<file path="src/rtl/bit_scan_iter.sv">
// bit_scan_iter: enumerates the set-bit positions of an accepted word,
// lowest index first, one index per output handshake, with a last flag.
// Optional feature macro: BIT_SCAN_POPCNT_EN adds the out_popcnt port.
module bit_scan_iter #(
  parameter  int unsigned WIDTH = 16,
  localparam int unsigned IDXW  = $clog2(WIDTH)
`ifdef BIT_SCAN_POPCNT_EN
  ,
  localparam int unsigned PCW   = $clog2(WIDTH + 1)
`endif
) (
  input  logic             clk,
  input  logic             rst_n,
  input  logic             in_valid,
  output logic             in_ready,
  input  logic [WIDTH-1:0] in_data,
  output logic             out_valid,
  input  logic             out_ready,
  output logic [IDXW-1:0]  out_pos,
  output logic             out_last,
  output logic             out_zero
`ifdef BIT_SCAN_POPCNT_EN
  ,
  output logic [PCW-1:0]   out_popcnt
`endif
);

  typedef enum logic {
    S_IDLE = 1'b0,
    S_EMIT = 1'b1
  } state_e;

  state_e           state_q, state_d;
  logic [WIDTH-1:0] work_q, work_d;
  logic             zero_q, zero_d;
  logic [IDXW-1:0]  pos_c;
  logic             last_c;
  logic             in_hs_c;
  logic             out_hs_c;

`ifdef BIT_SCAN_POPCNT_EN
  logic [PCW-1:0]   popcnt_q, popcnt_d;

  function automatic logic [PCW-1:0] popcount(input logic [WIDTH-1:0] w);
    logic [PCW-1:0] n;
    n = '0;
    for (int i = 0; i < int'(WIDTH); i++) begin
      n = n + PCW'(w[i]);
    end
    return n;
  endfunction

  assign out_popcnt = popcnt_q;
`endif

  // Priority encoder: index of the lowest remaining set bit (0 when empty).
  always_comb begin
    pos_c = '0;
    for (int i = int'(WIDTH) - 1; i >= 0; i--) begin
      if (work_q[i]) pos_c = IDXW'(i);
    end
  end

  // At most one bit left means the current beat is the final one.
  assign last_c = ((work_q & (work_q - WIDTH'(1))) == '0);

  assign out_valid = (state_q == S_EMIT);
  assign out_pos   = pos_c;
  assign out_last  = out_valid && last_c;
  assign out_zero  = zero_q;

  // A new word may enter while the final beat of the current one leaves.
  assign in_ready  = rst_n && ((state_q == S_IDLE) || (out_valid && out_ready && out_last));
  assign in_hs_c   = in_valid && in_ready;
  assign out_hs_c  = out_valid && out_ready;

  // Next-state: retire the lowest bit per output beat, load on input handshake.
  always_comb begin
    state_d  = state_q;
    work_d   = work_q;
    zero_d   = zero_q;
`ifdef BIT_SCAN_POPCNT_EN
    popcnt_d = popcnt_q;
`endif
    if (out_hs_c) begin
      work_d = work_q & (work_q - WIDTH'(1));
      if (out_last) begin
        state_d  = S_IDLE;
        zero_d   = 1'b0;
`ifdef BIT_SCAN_POPCNT_EN
        popcnt_d = '0;
`endif
      end
    end
    if (in_hs_c) begin
      state_d  = S_EMIT;
      work_d   = in_data;
      zero_d   = (in_data == '0);
`ifdef BIT_SCAN_POPCNT_EN
      popcnt_d = popcount(in_data);
`endif
    end
  end

  // State and work registers; reset drops any word in flight.
  always_ff @(posedge clk or negedge rst_n) begin
    if (!rst_n) begin
      state_q  <= S_IDLE;
      work_q   <= '0;
      zero_q   <= 1'b0;
`ifdef BIT_SCAN_POPCNT_EN
      popcnt_q <= '0;
`endif
    end else begin
      state_q  <= state_d;
      work_q   <= work_d;
      zero_q   <= zero_d;
`ifdef BIT_SCAN_POPCNT_EN
      popcnt_q <= popcnt_d;
`endif
    end
  end

endmodule

</file>
<file path="config.mk">
export PLATFORM = asap7
export DESIGN_NAME = bit_scan_iter
export DESIGN_NICKNAME = d
export VERILOG_FILES = /design/src/rtl/bit_scan_iter.sv
export SDC_FILE = /design/constraint.sdc
export NUM_CORES = 1
export LEC_CHECK = 0
export ABC_AREA = 1
export BUFFER_PORTS_ARGS = -buffer_cell BUFx2_ASAP7_75t_R
export CAP_MARGIN = 25
export CORE_MARGIN = 1
export CORE_UTILIZATION = 39
export CORNER = TC
export DETAILED_ROUTE_END_ITERATION = 10
export PLACE_DENSITY_LB_ADDON = 0.1
export SLEW_MARGIN = 20
export SYNTH_ARGS = -nofsm -noshare
export SYNTH_HDL_FRONTEND = slang
export SYNTH_SLANG_ARGS = --single-unit
</file>
<file path="constraint.sdc">
# times in ps, capacitances in fF
create_clock -name clk -period 930 [get_ports clk]
set_input_delay 186 -clock clk [delete_from_list [all_inputs] [get_ports clk]]
set_output_delay 186 -clock clk [all_outputs]
set_load 1 [all_outputs]
</file>
==> insert_results.sql, run 1 <==
INSERT INTO impl_metrics (metric_group, metric, value, unit) VALUES
('run_status', 'run_status', 'completed', ''),
('yosys', 'synth_fa_ha_area_share', '0.460', '%'),
('setup_path', 'crit_reg_reg_endpoint', 'out_valid', ''),
('cts', 'ctsRootBufferMaster', 'BUFx2_ASAP7_75t_R', ''),
('place', 'dpl-instance-area', '32.2', 'sq um'),
('cells_and_area', 'mostFrequentLayoutCell', 'NAND2x1_ASAP7_75t_R', ''),
('power_and_ir_drop', 'peakVddDrop', '0.00143', 'V'),
('setup_path', 'crit_path_top_delay_cell', 'DFFASRHQNx1_ASAP7_75t_R', ''),
('hold_path', 'holdCritStartpoint', 'out_zero', ''),
('setup_path', 'cp_num_buf_inv', '2', ''),
('sta', 'max-slew-margin-rel', '44.1', '%'),
('power_and_ir_drop', 'power_switching', '125', 'uW'),
('place', 'gp_congestion', '0.540', ''),
('yosys', 'post_synth_inst_count', '205', ''),
('hold_path', 'worst_hold_path_type', 'reg2reg', ''),
('setup_path', 'worst_ep_arrival_time', '444', 'ps'),
('floorplan', 'placement_rows', '31', ''),
('hold_path', 'min_delay_worst_endpoint', 'out_zero', ''),
('setup_path', 'worst-r2r-cell-count', '12', ''),
('power_and_ir_drop', 'p_comb_share', '74.8', '%'),
('yosys', 'synthesis.area_per_instance', '0.139', 'sq um'),
('power_and_ir_drop', 'static-leakage-power', '0.0208', 'uW'),
('power_and_ir_drop', 'p_int', '109', 'uW'),
('job', 'max_cap_violations', '0', ''),
('yosys', 'netlist.area_leader.share', '23.9', '%'),
('floorplan', 'coreArea', '71.0', 'sq um'),
('yosys', 'mappedNetlistArea', '28.5', 'sq um'),
('drt', 'routed-via-count', '1799', ''),
('drt', 'initial_drt_markers', '35', ''),
('power_and_ir_drop', 'clock_power_share', '6.2', '%'),
('cells_and_area', 'post_route_cells_drive_above_1_share', '29.1', '%'),
('yosys', 'synth_area_leaders', 'DFFASRHQNx1_ASAP7_75t_R (24%), NAND3x2_ASAP7_75t_R (19%), NAND2x1_ASAP7_75t_R (12%), NAND3x1_ASAP7_75t_R (9.6%), INVx1_ASAP7_75t_R (4.8%)', ''),
('grt', 'track_usage', '6.31', '%'),
('cts', 'clock_tree_from_tritoncts', 'built', ''),
('grt', 'grt_pass1_wl', '891', 'microns'),
('cts', 'post_cts.repair.setup_buffers', '0', ''),
('drt', 'postRouteWirelength', '535', 'microns'),
('yosys', 'yosys.area_share.xor_xnor', '0', '%'),
('sta', 'setup_repair_after_global_routing_missed_its_margin', 'false', ''),
('yosys', 'synth_warn', '1', ''),
('sta', 'max_transition_viols_final', '0', ''),
('grt', 'global_route.peak_usage_layer', 'M2', ''),
('grt', 'gr-usage-m2', '14.0', '%'),
('grt', 'grt_util_m3', '13.3', '%'),
('grt', 'grt_pass1_vias', '1856', ''),
('sta', 'final_hold_viol_count', '0', ''),
('place', 'port-buffer-count', '27', ''),
('setup_path', 'worstPathCellList', 'NAND2x2, NOR2x2, NAND3x2, NOR2x1, AOI21x1, NOR2x1, NAND3x1, AOI21x1, BUFx3, BUFx2', ''),
('yosys', 'netlist-cell-type-count', '32', ''),
('cells_and_area', 'postLayoutCellArea', '32.6', 'sq um'),
('setup_path', 'start_kind', 'register', ''),
('setup_path', 'reg2reg_slack', '500', 'ps'),
('cells_and_area', 'highest_count_cells_in_the_layout_ignoring_fill_and_taps', 'NAND2x1_ASAP7_75t_R (39), INVx1_ASAP7_75t_R (31), BUFx2_ASAP7_75t_R (30)', ''),
('yosys', 'synth-seq-cells', '18', ''),
('cts', 'tritoncts_sinks', '18', ''),
('sta', 'post-route-min-period', '630', 'ps'),
('yosys', 'combinational_family_with_the_most_area_after_synthesis', 'simple AND/OR/NAND/NOR gates', ''),
('sta', 'final.period_utilization', '67.8', '%'),
('cts', 'path_clk_slew', '35', 'ps'),
('cells_and_area', 'diodes', '0', ''),
('sta', 'fin_hold_ws', '79.0', 'ps'),
('floorplan', 'floorplan.die_area', '111', 'sq um'),
('floorplan', 'die_h', '10.5', 'microns'),
('setup_path', 'crit_fanout', '17', ''),
('yosys', 'synth.yosys.seq_area_share', '23.9', '%'),
('floorplan', 'ioPinCount', '28', ''),
('cts', 'cts-root-to-sink-buffers', '2', ''),
('setup_path', 'slowest_delay', '87', 'ps'),
('cts', 'htree_num_levels', '1', ''),
('floorplan', 'initial_core_util', '40.2', '%'),
('place', 'dp_cells', '305', '');
[worst min-delay path, cell delays in order, from the launching register on]
cell and delay [ps]:
DFFASRHQNx1_ASAP7_75t_R 66, AOI21x1_ASAP7_75t_R 13, NAND2x1_ASAP7_75t_R 11, NAND2x1_ASAP7_75t_R 9
[per-stage QoR]
step	util (%)	power (uW)
after floorplan	-	197
after global placement	45.4	222
after detailed placement	45.4	221
after CTS	45.9	236
after global routing	45.9	245
final	45.9	234
[final cells by class]
class                   instances  area, sq um
flip-flops and latches         18         6.82
well taps                      62         1.81
tie cells                      18        0.787
fillers                       410         38.4
multi-input cells             146         19.2
clock buffers                   4        0.394
inverters                      33         1.47
repair buffers                 28         2.06
[power by group through the flow]
stage,Sequential [uW],Combinational (uW),Clock [uW]
floorplan,42.9,154,0
global placement,45.2,177,0
detailed placement,45.4,175,0
CTS,44.6,176,14.9
global route,45.4,184,15.5
finish,44.5,175,14.5
[routing by layer]
metal	routed length, microns	share of wire (%)
M7	0	0
M6	0	0
M5	18	3.4
M4	26	4.9
M3	276	52
M2	213	40
[worst max-delay path by stage]
stage	from	end	slack [ps]	depth (start not counted)
2_1_floorplan	work_q[1]	in_ready	432	10
3_3_place_gp	out_ready	in_ready	309	7
3_5_place_dp	out_ready	in_ready	306	7
4_1_cts	work_q[1]	in_ready	299	10
5_1_grt	work_q[1]	in_ready	277	10
6_report	work_q[1]	in_ready	300	10
[sequential cells by signal (all words and copies together), names as in the netlist]
register   flops
out_valid      1
work_q        16
out_zero       1
[kinds of logic (layout without fill, tap and decap cells)]
logic type / count (synthesis) / in the layout
AO/OA/AOI/OAI: 30 / 30
adder cells (fa/ha/maj): 1 / 1
buffers and inverters: 40 / 65
flip-flops: 18 / 18
other: 1 / 18
AND/OR/NAND/NOR: 115 / 115
[cells in the mapped netlist]
library cell	n
MAJx2_ASAP7_75t_R	1
NOR2x2_ASAP7_75t_R	2
INVx1_ASAP7_75t_R	31
AND5x1_ASAP7_75t_R	1
OR4x1_ASAP7_75t_R	3
NAND2x1_ASAP7_75t_R	39
OA31x2_ASAP7_75t_R	1
OR3x1_ASAP7_75t_R	9
NAND3x2_ASAP7_75t_R	19
OA21x2_ASAP7_75t_R	3
TIEHIx1_ASAP7_75t_R	1
BUFx2_ASAP7_75t_R	2
AO21x1_ASAP7_75t_R	8
BUFx8_ASAP7_75t_R	1
BUFx3_ASAP7_75t_R	1
NOR3x1_ASAP7_75t_R	2
DFFASRHQNx1_ASAP7_75t_R	18
BUFx12f_ASAP7_75t_R	1
BUFx4_ASAP7_75t_R	1
OR2x2_ASAP7_75t_R	1
NOR2x1_ASAP7_75t_R	10
OAI21x1_ASAP7_75t_R	6
AND2x2_ASAP7_75t_R	5
OA211x2_ASAP7_75t_R	1
NAND3x1_ASAP7_75t_R	17
AOI21x1_ASAP7_75t_R	11
AND4x1_ASAP7_75t_R	1
NAND2x2_ASAP7_75t_R	3
AND4x2_ASAP7_75t_R	2
BUFx6f_ASAP7_75t_R	1
INVx2_ASAP7_75t_R	2
OR5x1_ASAP7_75t_R	1
Note: power is estimated with default switching activity, not from simulation.
==> run 2, diff against run 1 <==
==> constraint.sdc (replaced) <==
# times in ps, capacitances in fF
create_clock -name clk -period 520 [get_ports clk]
set_input_delay 104 -clock clk [delete_from_list [all_inputs] [get_ports clk]]
set_output_delay 104 -clock clk [all_outputs]
set_load 1 [all_outputs]
==> run 2 against run 1 <==
  * Clock skew decreased by 0.82 ps
  * Cell area shrank 0.27%
  * Utilization down 0.12 points
  * Flip-flop and latch count did not move
  * Count of clock-buffer cells in the layout shrank 1
  * Worst setup slack worse by 250 ps
  * Final cell count stayed put
  * Critical path depth decreased by 1
  * Sequential share of layout area rose by 0.056 points
  * Wire length is 6.5% higher
  * Largest power group unchanged
  * Highest routed layer unchanged
==> insert_results.sql, run 2 (synthesized netlist as in run 1, its figures left out) <==
INSERT INTO impl_metrics (metric_group, metric, value, unit) VALUES
('run_status', 'run_status', 'completed', ''),
('sta', 'worst_slack_setup_final', '52.2', 'ps'),
('sta', 'worst_slew_pin_slew', '125', 'ps'),
('place', 'dp_hpwl', '467', 'microns'),
('setup_path', 'crit_fanout', '10', ''),
('floorplan', 'initial_core_util', '40.2', '%'),
('grt', 'grt_pass1_vias', '1876', ''),
('hold_path', 'worst_hold_path_type', 'in2async', ''),
('sta', 'fmax', '2140', 'MHz'),
('job', 'max_cap_violations', '0', ''),
('drt', 'ant_nets', '0', ''),
('cts', 'clock_tree_from_tritoncts', 'built', ''),
('sta', 'post-route-min-period', '468', 'ps'),
('drt', 'detail_route.first_pass.iterations', '2', ''),
('drt', 'drt-vias-per-instance', '6.11', ''),
('cells_and_area', 'mostFrequentLayoutCell', 'NAND2x1_ASAP7_75t_R', ''),
('cells_and_area', 'highest_count_cells_in_the_layout_ignoring_fill_and_taps', 'NAND2x1_ASAP7_75t_R (39), INVx1_ASAP7_75t_R (31), BUFx2_ASAP7_75t_R (30)', ''),
('setup_path', 'slowest_delay', '86', 'ps'),
('cts', 'clk_latency', '47', 'ps'),
('grt', 'grt_pass1_wl', '951', 'microns'),
('sta', 'final_hold_viol_count', '0', ''),
('power_and_ir_drop', 'p_seq_share', '19.4', '%'),
('sta', 'finalClockSkew', '3.75', 'ps'),
('cells_and_area', 'top_register', 'work_q', ''),
('drt', 'postRouteWirelength', '570', 'microns'),
('power_and_ir_drop', 'p_comb_share', '75.7', '%'),
('cells_and_area', 'diodes', '0', ''),
('floorplan', 'ioPinCount', '28', ''),
('place', 'preCtsSetupSlack', '101', 'ps'),
('setup_path', 'crit_path_top_delay_cell', 'DFFASRHQNx1_ASAP7_75t_R', ''),
('setup_path', 'critical_path_class', 'reg2out', ''),
('place', 'port-buffer-count', '27', ''),
('drt', 'drc', '0', ''),
('sta', 'max-slew-margin-rel', '61.0', '%'),
('cts', 'cts.hold.buffers_added', '0', ''),
('cells_and_area', 'post_route_cells_drive_above_1_share', '29.1', '%'),
('sta', 'setup_total_negative_slack', '0', 'ps'),
('cts', 'cts-buffers-inserted', '3', ''),
('cells_and_area', 'layout.nets', '269', ''),
('setup_path', 'r2r_start', 'work_q[1]', ''),
('power_and_ir_drop', 'peakVddDrop', '0.00245', 'V'),
('grt', 'grt.overflow.total', '0', ''),
('drt', 'wl_per_cell', '1.84', 'microns'),
('cts', 'htree_num_levels', '1', ''),
('setup_path', 'worstPathCellList', 'NAND2x2, NOR2x2, NAND3x2, NOR2x1, AOI21x1, NOR2x1, NAND3x1, AOI21x1, BUFx2', ''),
('cells_and_area', 'largest_reg_flops', '16', ''),
('drt', 'initial_drt_markers', '23', ''),
('cts', 'cts-root-to-sink-buffers', '2', ''),
('cts', 'tritoncts_sinks', '18', ''),
('power_and_ir_drop', 'clock_power_share', '4.9', '%'),
('grt', 'grt_max_degree', '20', ''),
('floorplan', 'coreArea', '71.0', 'sq um'),
('setup_path', 'reg2reg_slack', '98', 'ps'),
('cts', 'path_clk_slew', '34', 'ps'),
('power_and_ir_drop', 'power_switching', '223', 'uW'),
('cells_and_area', 'areaGrowthSynthToFinish', '14.0', '%'),
('cts', 'post_cts.repair.setup_buffers', '0', ''),
('setup_path', 'worst_setup_path_startpoint', 'work_q[1]', ''),
('sta', 'final.period_utilization', '90.0', '%'),
('floorplan', 'die_width', '10.5', 'microns'),
('setup_path', 'start_kind', 'register', ''),
('power_and_ir_drop', 'static-leakage-power', '0.0206', 'uW'),
('cts', 'ctsRootBufferMaster', 'BUFx2_ASAP7_75t_R', ''),
('setup_path', 'critical_path.endpoint_type', 'output port', ''),
('power_and_ir_drop', 'switching_share', '54.1', '%'),
('cells_and_area', 'fraction_of_the_core_area_covered_by_cells_at_the_end_of_the_flow', '45.8', '%'),
('grt', 'track_usage', '6.85', '%'),
('setup_path', 'cp_data_required_time', '416', 'ps'),
('power_and_ir_drop', 'power.total', '413', 'uW'),
('setup_path', 'critPathCapture', 'in_ready', ''),
('setup_path', 'worst-r2r-cell-count', '12', ''),
('cts', 'count_of_cells_resized_by_post_cts_repair', '0', ''),
('sta', 'final_number_of_setup_violating_endpoints', '0', ''),
('floorplan', 'die_h', '10.5', 'microns'),
('floorplan', 'placement_rows', '31', ''),
('setup_path', 'worst_ep_arrival_time', '364', 'ps'),
('power_and_ir_drop', 'p_int', '189', 'uW'),
('sta', 'setup_repair_after_global_routing_missed_its_margin', 'false', ''),
('drt', 'routed-via-count', '1889', ''),
('place', 'gp_congestion', '0.562', ''),
('floorplan', 'floorplan.die_area', '111', 'sq um'),
('power_and_ir_drop', 'cellPowerDensity', '12700', 'nW/um^2'),
('setup_path', 'crit_reg_reg_endpoint', 'out_zero', ''),
('cells_and_area', 'fillerInstances', '390', ''),
('sta', 'max_transition_viols_final', '0', '');
## run 2: changes by cell type in the layout (fill, tap and decap cells not counted)
cell / before / now
BUFx3_ASAP7_75t_R: 1 / 2
BUFx8_ASAP7_75t_R: 1 / 0
## run 2: through the flow
stage / area, sq um / instances / hold slack (ps)
floorplan: 29.2 / 222 / 71.8
global placement: 32.3 / 306 / 78.0
detailed placement: 32.3 / 306 / 76.3
CTS: 32.5 / 309 / 63.6
global route: 32.5 / 309 / 62.9
finish: 32.5 / 309 / 63.0
## run 2: layout make-up
type                       count  area [sq um]  area share [%]
clock buffer                   3         0.219           0.673
inverter                      33          1.47            4.53
multi-input combinational    146          19.2            59.2
sequential                    18          6.82            21.0
tap                           62          1.81            5.56
tie                           18         0.787            2.42
timing repair buffer          29          2.14            6.59
## run 2: power by group through the flow
stage          registers [uW]  logic, uW  clock network [uW]
2_1_floorplan            76.8        275                   0
3_3_place_gp             81.2        316                   0
3_5_place_dp             81.7        313                   0
4_1_cts                  80.3        314                20.3
5_1_grt                  81.9        330                21.5
6_report                 80.1        312                20.1
## run 2: critical path, delay by kind of cell (launching register included)
kind | cells | cell delay [ps]
AND/OR/NAND/NOR | 6 | 161
flip-flops | 1 | 86
AO/OA/AOI/OAI | 2 | 41
buffers and inverters | 1 | 24
## run 2: worst min-delay path by stage
stage	startpoint	slack, ps	to
3_5_place_dp	out_zero	76	out_zero
5_1_grt	rst_n	63	work_q[3]
2_1_floorplan	out_zero	72	out_zero
6_report	rst_n	63	out_zero
4_1_cts	rst_n	64	work_q[2]
3_3_place_gp	out_zero	78	out_zero
## run 2: layer usage
layer | vias up | track usage [%] | wire length, microns
M7 | - | 0 | 0
M5 | 0 | 1.71 | 16
M4 | 22 | 1.90 | 40
M2 | 1058 | 15.8 | 230
M1 | 722 | - | -
M6 | 0 | 0 | 0
M3 | 87 | 13.8 | 282
==> run 3, diff against run 2 <==
--- a/config.mk
+++ b/config.mk
@@ -5,7 +5,6 @@
 export SDC_FILE = /design/constraint.sdc
 export NUM_CORES = 1
 export LEC_CHECK = 0
-export ABC_AREA = 1
 export BUFFER_PORTS_ARGS = -buffer_cell BUFx2_ASAP7_75t_R
 export CAP_MARGIN = 25
 export CORE_MARGIN = 1
==> run 3 against run 2 <==
  * Wire length decreased by 22%
  * Synthesized cell count decreased by 22%
  * Cell area decreased by 24%
  * Final cell count decreased by 19%
  * Sequential share of layout area increased by 6.7 points
  * First-iteration DRC count increased to 2.7 times the previous value
  * Register-to-register slack improved by 16 ps
  * Hold slack got worse by 1.7 ps
  * Non-clock buffer count unchanged
==> insert_results.sql, run 3 <==
INSERT INTO impl_metrics (metric_group, metric, value, unit) VALUES
('floorplan', 'ioPinCount', '28', ''),
('place', 'port-buffer-count', '27', ''),
('cells_and_area', 'fillerInstances', '290', ''),
('cts', 'post_cts.repair.setup_buffers', '0', ''),
('sta', 'max_transition_viols_final', '0', ''),
('yosys', 'post_synth_and_or_nand_nor_area_fraction', '26.1', '%'),
('setup_path', 'cp_num_buf_inv', '1', ''),
('cts', 'tritoncts_sinks', '18', ''),
('cells_and_area', 'top_register', 'work_q', ''),
('drt', 'initial_drt_markers', '63', ''),
('place', 'preCtsSetupSlack', '87.2', 'ps'),
('grt', 'gr-usage-m2', '15.6', '%'),
('cells_and_area', 'multiInputGateArea', '12.3', 'sq um'),
('sta', 'post-route-min-period', '489', 'ps'),
('cells_and_area', 'post_route_cells_drive_above_1_share', '35.7', '%'),
('drt', 'drt-vias-per-instance', '6.52', ''),
('run_status', 'run_status', 'completed', ''),
('grt', 'grt_pass1_vias', '1533', ''),
('power_and_ir_drop', 'p_seq_share', '26.1', '%'),
('hold_path', 'worst_hold_path_type', 'in2async', ''),
('floorplan', 'floorplan.die_area', '88.3', 'sq um'),
('cells_and_area', 'mostFrequentLayoutCell', 'BUFx2_ASAP7_75t_R', ''),
('setup_path', 'worst_ep_arrival_time', '385', 'ps'),
('yosys', 'synthDominantAreaCellType', 'DFFASRHQNx1_ASAP7_75t_R', ''),
('drt', 'ant_nets', '0', ''),
('sta', 'final.period_utilization', '94.1', '%'),
('job', 'max_cap_violations', '0', ''),
('yosys', 'netlist-cell-type-count', '31', ''),
('yosys', 'synth.yosys.seq_area_share', '32.0', '%'),
('setup_path', 'critical_path_class', 'reg2out', ''),
('floorplan', 'coreArea', '53.5', 'sq um'),
('sta', 'fmax', '2040', 'MHz'),
('sta', 'worst_slew_pin_slew', '94.8', 'ps'),
('cts', 'cts-root-to-sink-buffers', '2', ''),
('cts', 'cts.hold.buffers_added', '0', ''),
('grt', 'grt.overflow.total', '0', ''),
('cells_and_area', 'diodes', '0', ''),
('sta', 'setup_total_negative_slack', '0', 'ps'),
('cts', 'htree_num_levels', '1', ''),
('cts', 'ctsRootBufferMaster', 'BUFx2_ASAP7_75t_R', ''),
('power_and_ir_drop', 'clock_power_share', '6.8', '%'),
('yosys', 'post_synth_inst_count', '160', ''),
('setup_path', 'crit_path_top_delay_cell', 'DFFASRHQNx1_ASAP7_75t_R', ''),
('cts', 'cts-buffers-inserted', '3', ''),
('cells_and_area', 'areaGrowthSynthToFinish', '15.4', '%'),
('yosys', 'synth_fa_ha_area_share', '1.23', '%'),
('yosys', 'synth-compound-area-share', '30.1', '%'),
('yosys', 'yosys.area_share.xor_xnor', '0', '%'),
('grt', 'grt_util_m3', '11.7', '%'),
('cells_and_area', 'highest_count_cells_in_the_layout_ignoring_fill_and_taps', 'BUFx2_ASAP7_75t_R (30), DFFASRHQNx1_ASAP7_75t_R (18), TIEHIx1_ASAP7_75t_R (18)', ''),
('floorplan', 'initial_core_util', '39.9', '%'),
('grt', 'global_route.peak_usage_layer', 'M2', ''),
('drt', 'detail_route.first_pass.iterations', '2', ''),
('yosys', 'synth_area_leaders', 'DFFASRHQNx1_ASAP7_75t_R (32%), AOI211x1_ASAP7_75t_R (5.7%), AND3x1_ASAP7_75t_R (5.3%), AO21x1_ASAP7_75t_R (5.3%), NOR3x1_ASAP7_75t_R (4.5%)', ''),
('yosys', 'mappedNetlistArea', '21.3', 'sq um'),
('drt', 'postRouteWirelength', '445', 'microns'),
('sta', 'final_hold_viol_count', '0', ''),
('setup_path', 'start_kind', 'register', ''),
('cts', 'clock_tree_from_tritoncts', 'built', ''),
('setup_path', 'worstPathCellList', 'AND4x1, AND3x1, AND2x2, AO21x1, AO32x1, AND5x1, BUFx2', ''),
('power_and_ir_drop', 'p_int', '216', 'uW'),
('yosys', 'synthFlopType', 'DFFASRHQNx1_ASAP7_75t_R', ''),
('drt', 'wl_per_cell', '1.78', 'microns'),
('cts', 'path_clk_slew', '34', 'ps'),
('floorplan', 'die_h', '9.40', 'microns'),
('grt', 'track_usage', '6.39', '%'),
('setup_path', 'slowest_delay', '97', 'ps'),
('sta', 'max-slew-margin-rel', '70.4', '%'),
('power_and_ir_drop', 'peakVddDrop', '0.00267', 'V'),
('yosys', 'synthesis.area_per_instance', '0.133', 'sq um'),
('sta', 'fin_hold_ws', '61.2', 'ps'),
('yosys', 'asyncSetResetFlopFracSynth', '100', '%'),
('cells_and_area', 'largest_reg_flops', '16', ''),
('setup_path', 'cpLargestDelayFamily', 'simple AND/OR/NAND/NOR gates', ''),
('drt', 'routed-via-count', '1630', ''),
('power_and_ir_drop', 'cellPowerDensity', '15500', 'nW/um^2'),
('yosys', 'synth.most_common_cell', 'DFFASRHQNx1_ASAP7_75t_R', ''),
('cells_and_area', 'seq_area', '6.82', 'sq um'),
('setup_path', 'crit_fanout', '11', ''),
('grt', 'grt_max_degree', '22', ''),
('yosys', 'netlist_top_cells_count', 'DFFASRHQNx1_ASAP7_75t_R (18), INVx1_ASAP7_75t_R (15), AND3x1_ASAP7_75t_R (13), AO21x1_ASAP7_75t_R (13)', ''),
('sta', 'finalClockSkew', '4.15', 'ps'),
('setup_path', 'critical_path.endpoint_type', 'output port', ''),
('power_and_ir_drop', 'p_comb_share', '67.2', '%'),
('sta', 'setup_repair_after_global_routing_missed_its_margin', 'false', ''),
('power_and_ir_drop', 'power_switching', '165', 'uW'),
('power_and_ir_drop', 'static-leakage-power', '0.0166', 'uW'),
('grt', 'use_m4', '2.00', '%'),
('power_and_ir_drop', 'switching_share', '43.4', '%'),
('yosys', 'combinational_family_with_the_most_area_after_synthesis', 'compound AO/OA/AOI/OAI gates', ''),
('place', 'dp_hpwl', '343', 'microns'),
('place', 'gp_congestion', '0.529', ''),
('setup_path', 'cp_data_required_time', '416', 'ps'),
('sta', 'final_number_of_setup_violating_endpoints', '0', ''),
('cts', 'count_of_cells_resized_by_post_cts_repair', '0', ''),
('yosys', 'synth_warn', '1', ''),
('yosys', 'synth-seq-cells', '18', ''),
('yosys', 'netlist.area_leader.share', '32.0', '%'),
('cells_and_area', 'layout.nets', '217', ''),
('floorplan', 'die_width', '9.40', 'microns'),
('sta', 'worst_slack_setup_final', '30.6', 'ps'),
('floorplan', 'placement_rows', '27', ''),
('grt', 'grt_pass1_wl', '720', 'microns'),
('drt', 'drc', '0', ''),
('cts', 'clk_latency', '46', 'ps');
[run 3: cell types whose count changed in the layout (fill, tap and decap cells not counted), sizes merged, moves of 8 or more]
cell   delta
OR3       -8
NAND3    -36
NAND2    -33
AND3     +13
INV      -18
AO21     +14
NOR2     -11
[run 3: path summary, 6_finish.rpt]
path | slack, ps | endpoint | cells past startpoint | from
worst max-delay path | 31 | out_last | 7 | work_q[4]
worst min-delay path | 61 | work_q[9] | 1 | rst_n
worst max register to register | 114 | work_q[7] | 8 | work_q[4]
worst min register to register | 73 | out_zero | 3 | out_zero
max in group asynchronous | 430 | work_q[2] | 1 | rst_n
min in group clk | 73 | out_zero | 3 | out_zero
[run 3: power by group through the flow]
stage | clock network, uW | registers, uW | logic, uW
final | 25.8 | 99.3 | 256
after global routing | 26.7 | 102 | 269
after CTS | 25.9 | 99.1 | 257
after detailed placement | 0 | 101 | 256
after global placement | 0 | 99.9 | 256
after floorplan | 0 | 77.6 | 241
[run 3: stage by stage]
stage | instances | instance area [sq um] | total power (uW) | utilization (%)
floorplan | 177 | 22.1 | 318 | -
global placement | 246 | 24.2 | 356 | 45.3
detailed placement | 246 | 24.2 | 357 | 45.3
CTS | 250 | 24.6 | 382 | 46.0
global route | 250 | 24.6 | 398 | 46.0
finish | 250 | 24.6 | 381 | 46.0
[run 3: cells by family after synthesis]
kind of cell    Yosys count
other cells               1
flops                    18
buf+inv                  29
compound gates           55
fa+ha+maj                 2
simple gates             55
[run 3: area by class of cell]
type | count | share of cell area, %
tie cells | 18 | 3.20
clock buffers | 4 | 1.60
flip-flops and latches | 18 | 27.7
well taps | 54 | 6.39
repair buffers | 29 | 8.70
inverters | 15 | 2.66
multi-input cells | 112 | 49.8
[run 3: per-layer routing]
metal  part of all wire (%)  wire, microns
M7                        0              0
M6                        0              0
M5                      2.9             13
M4                      7.4             33
M3                       46            206
M2                       43            191
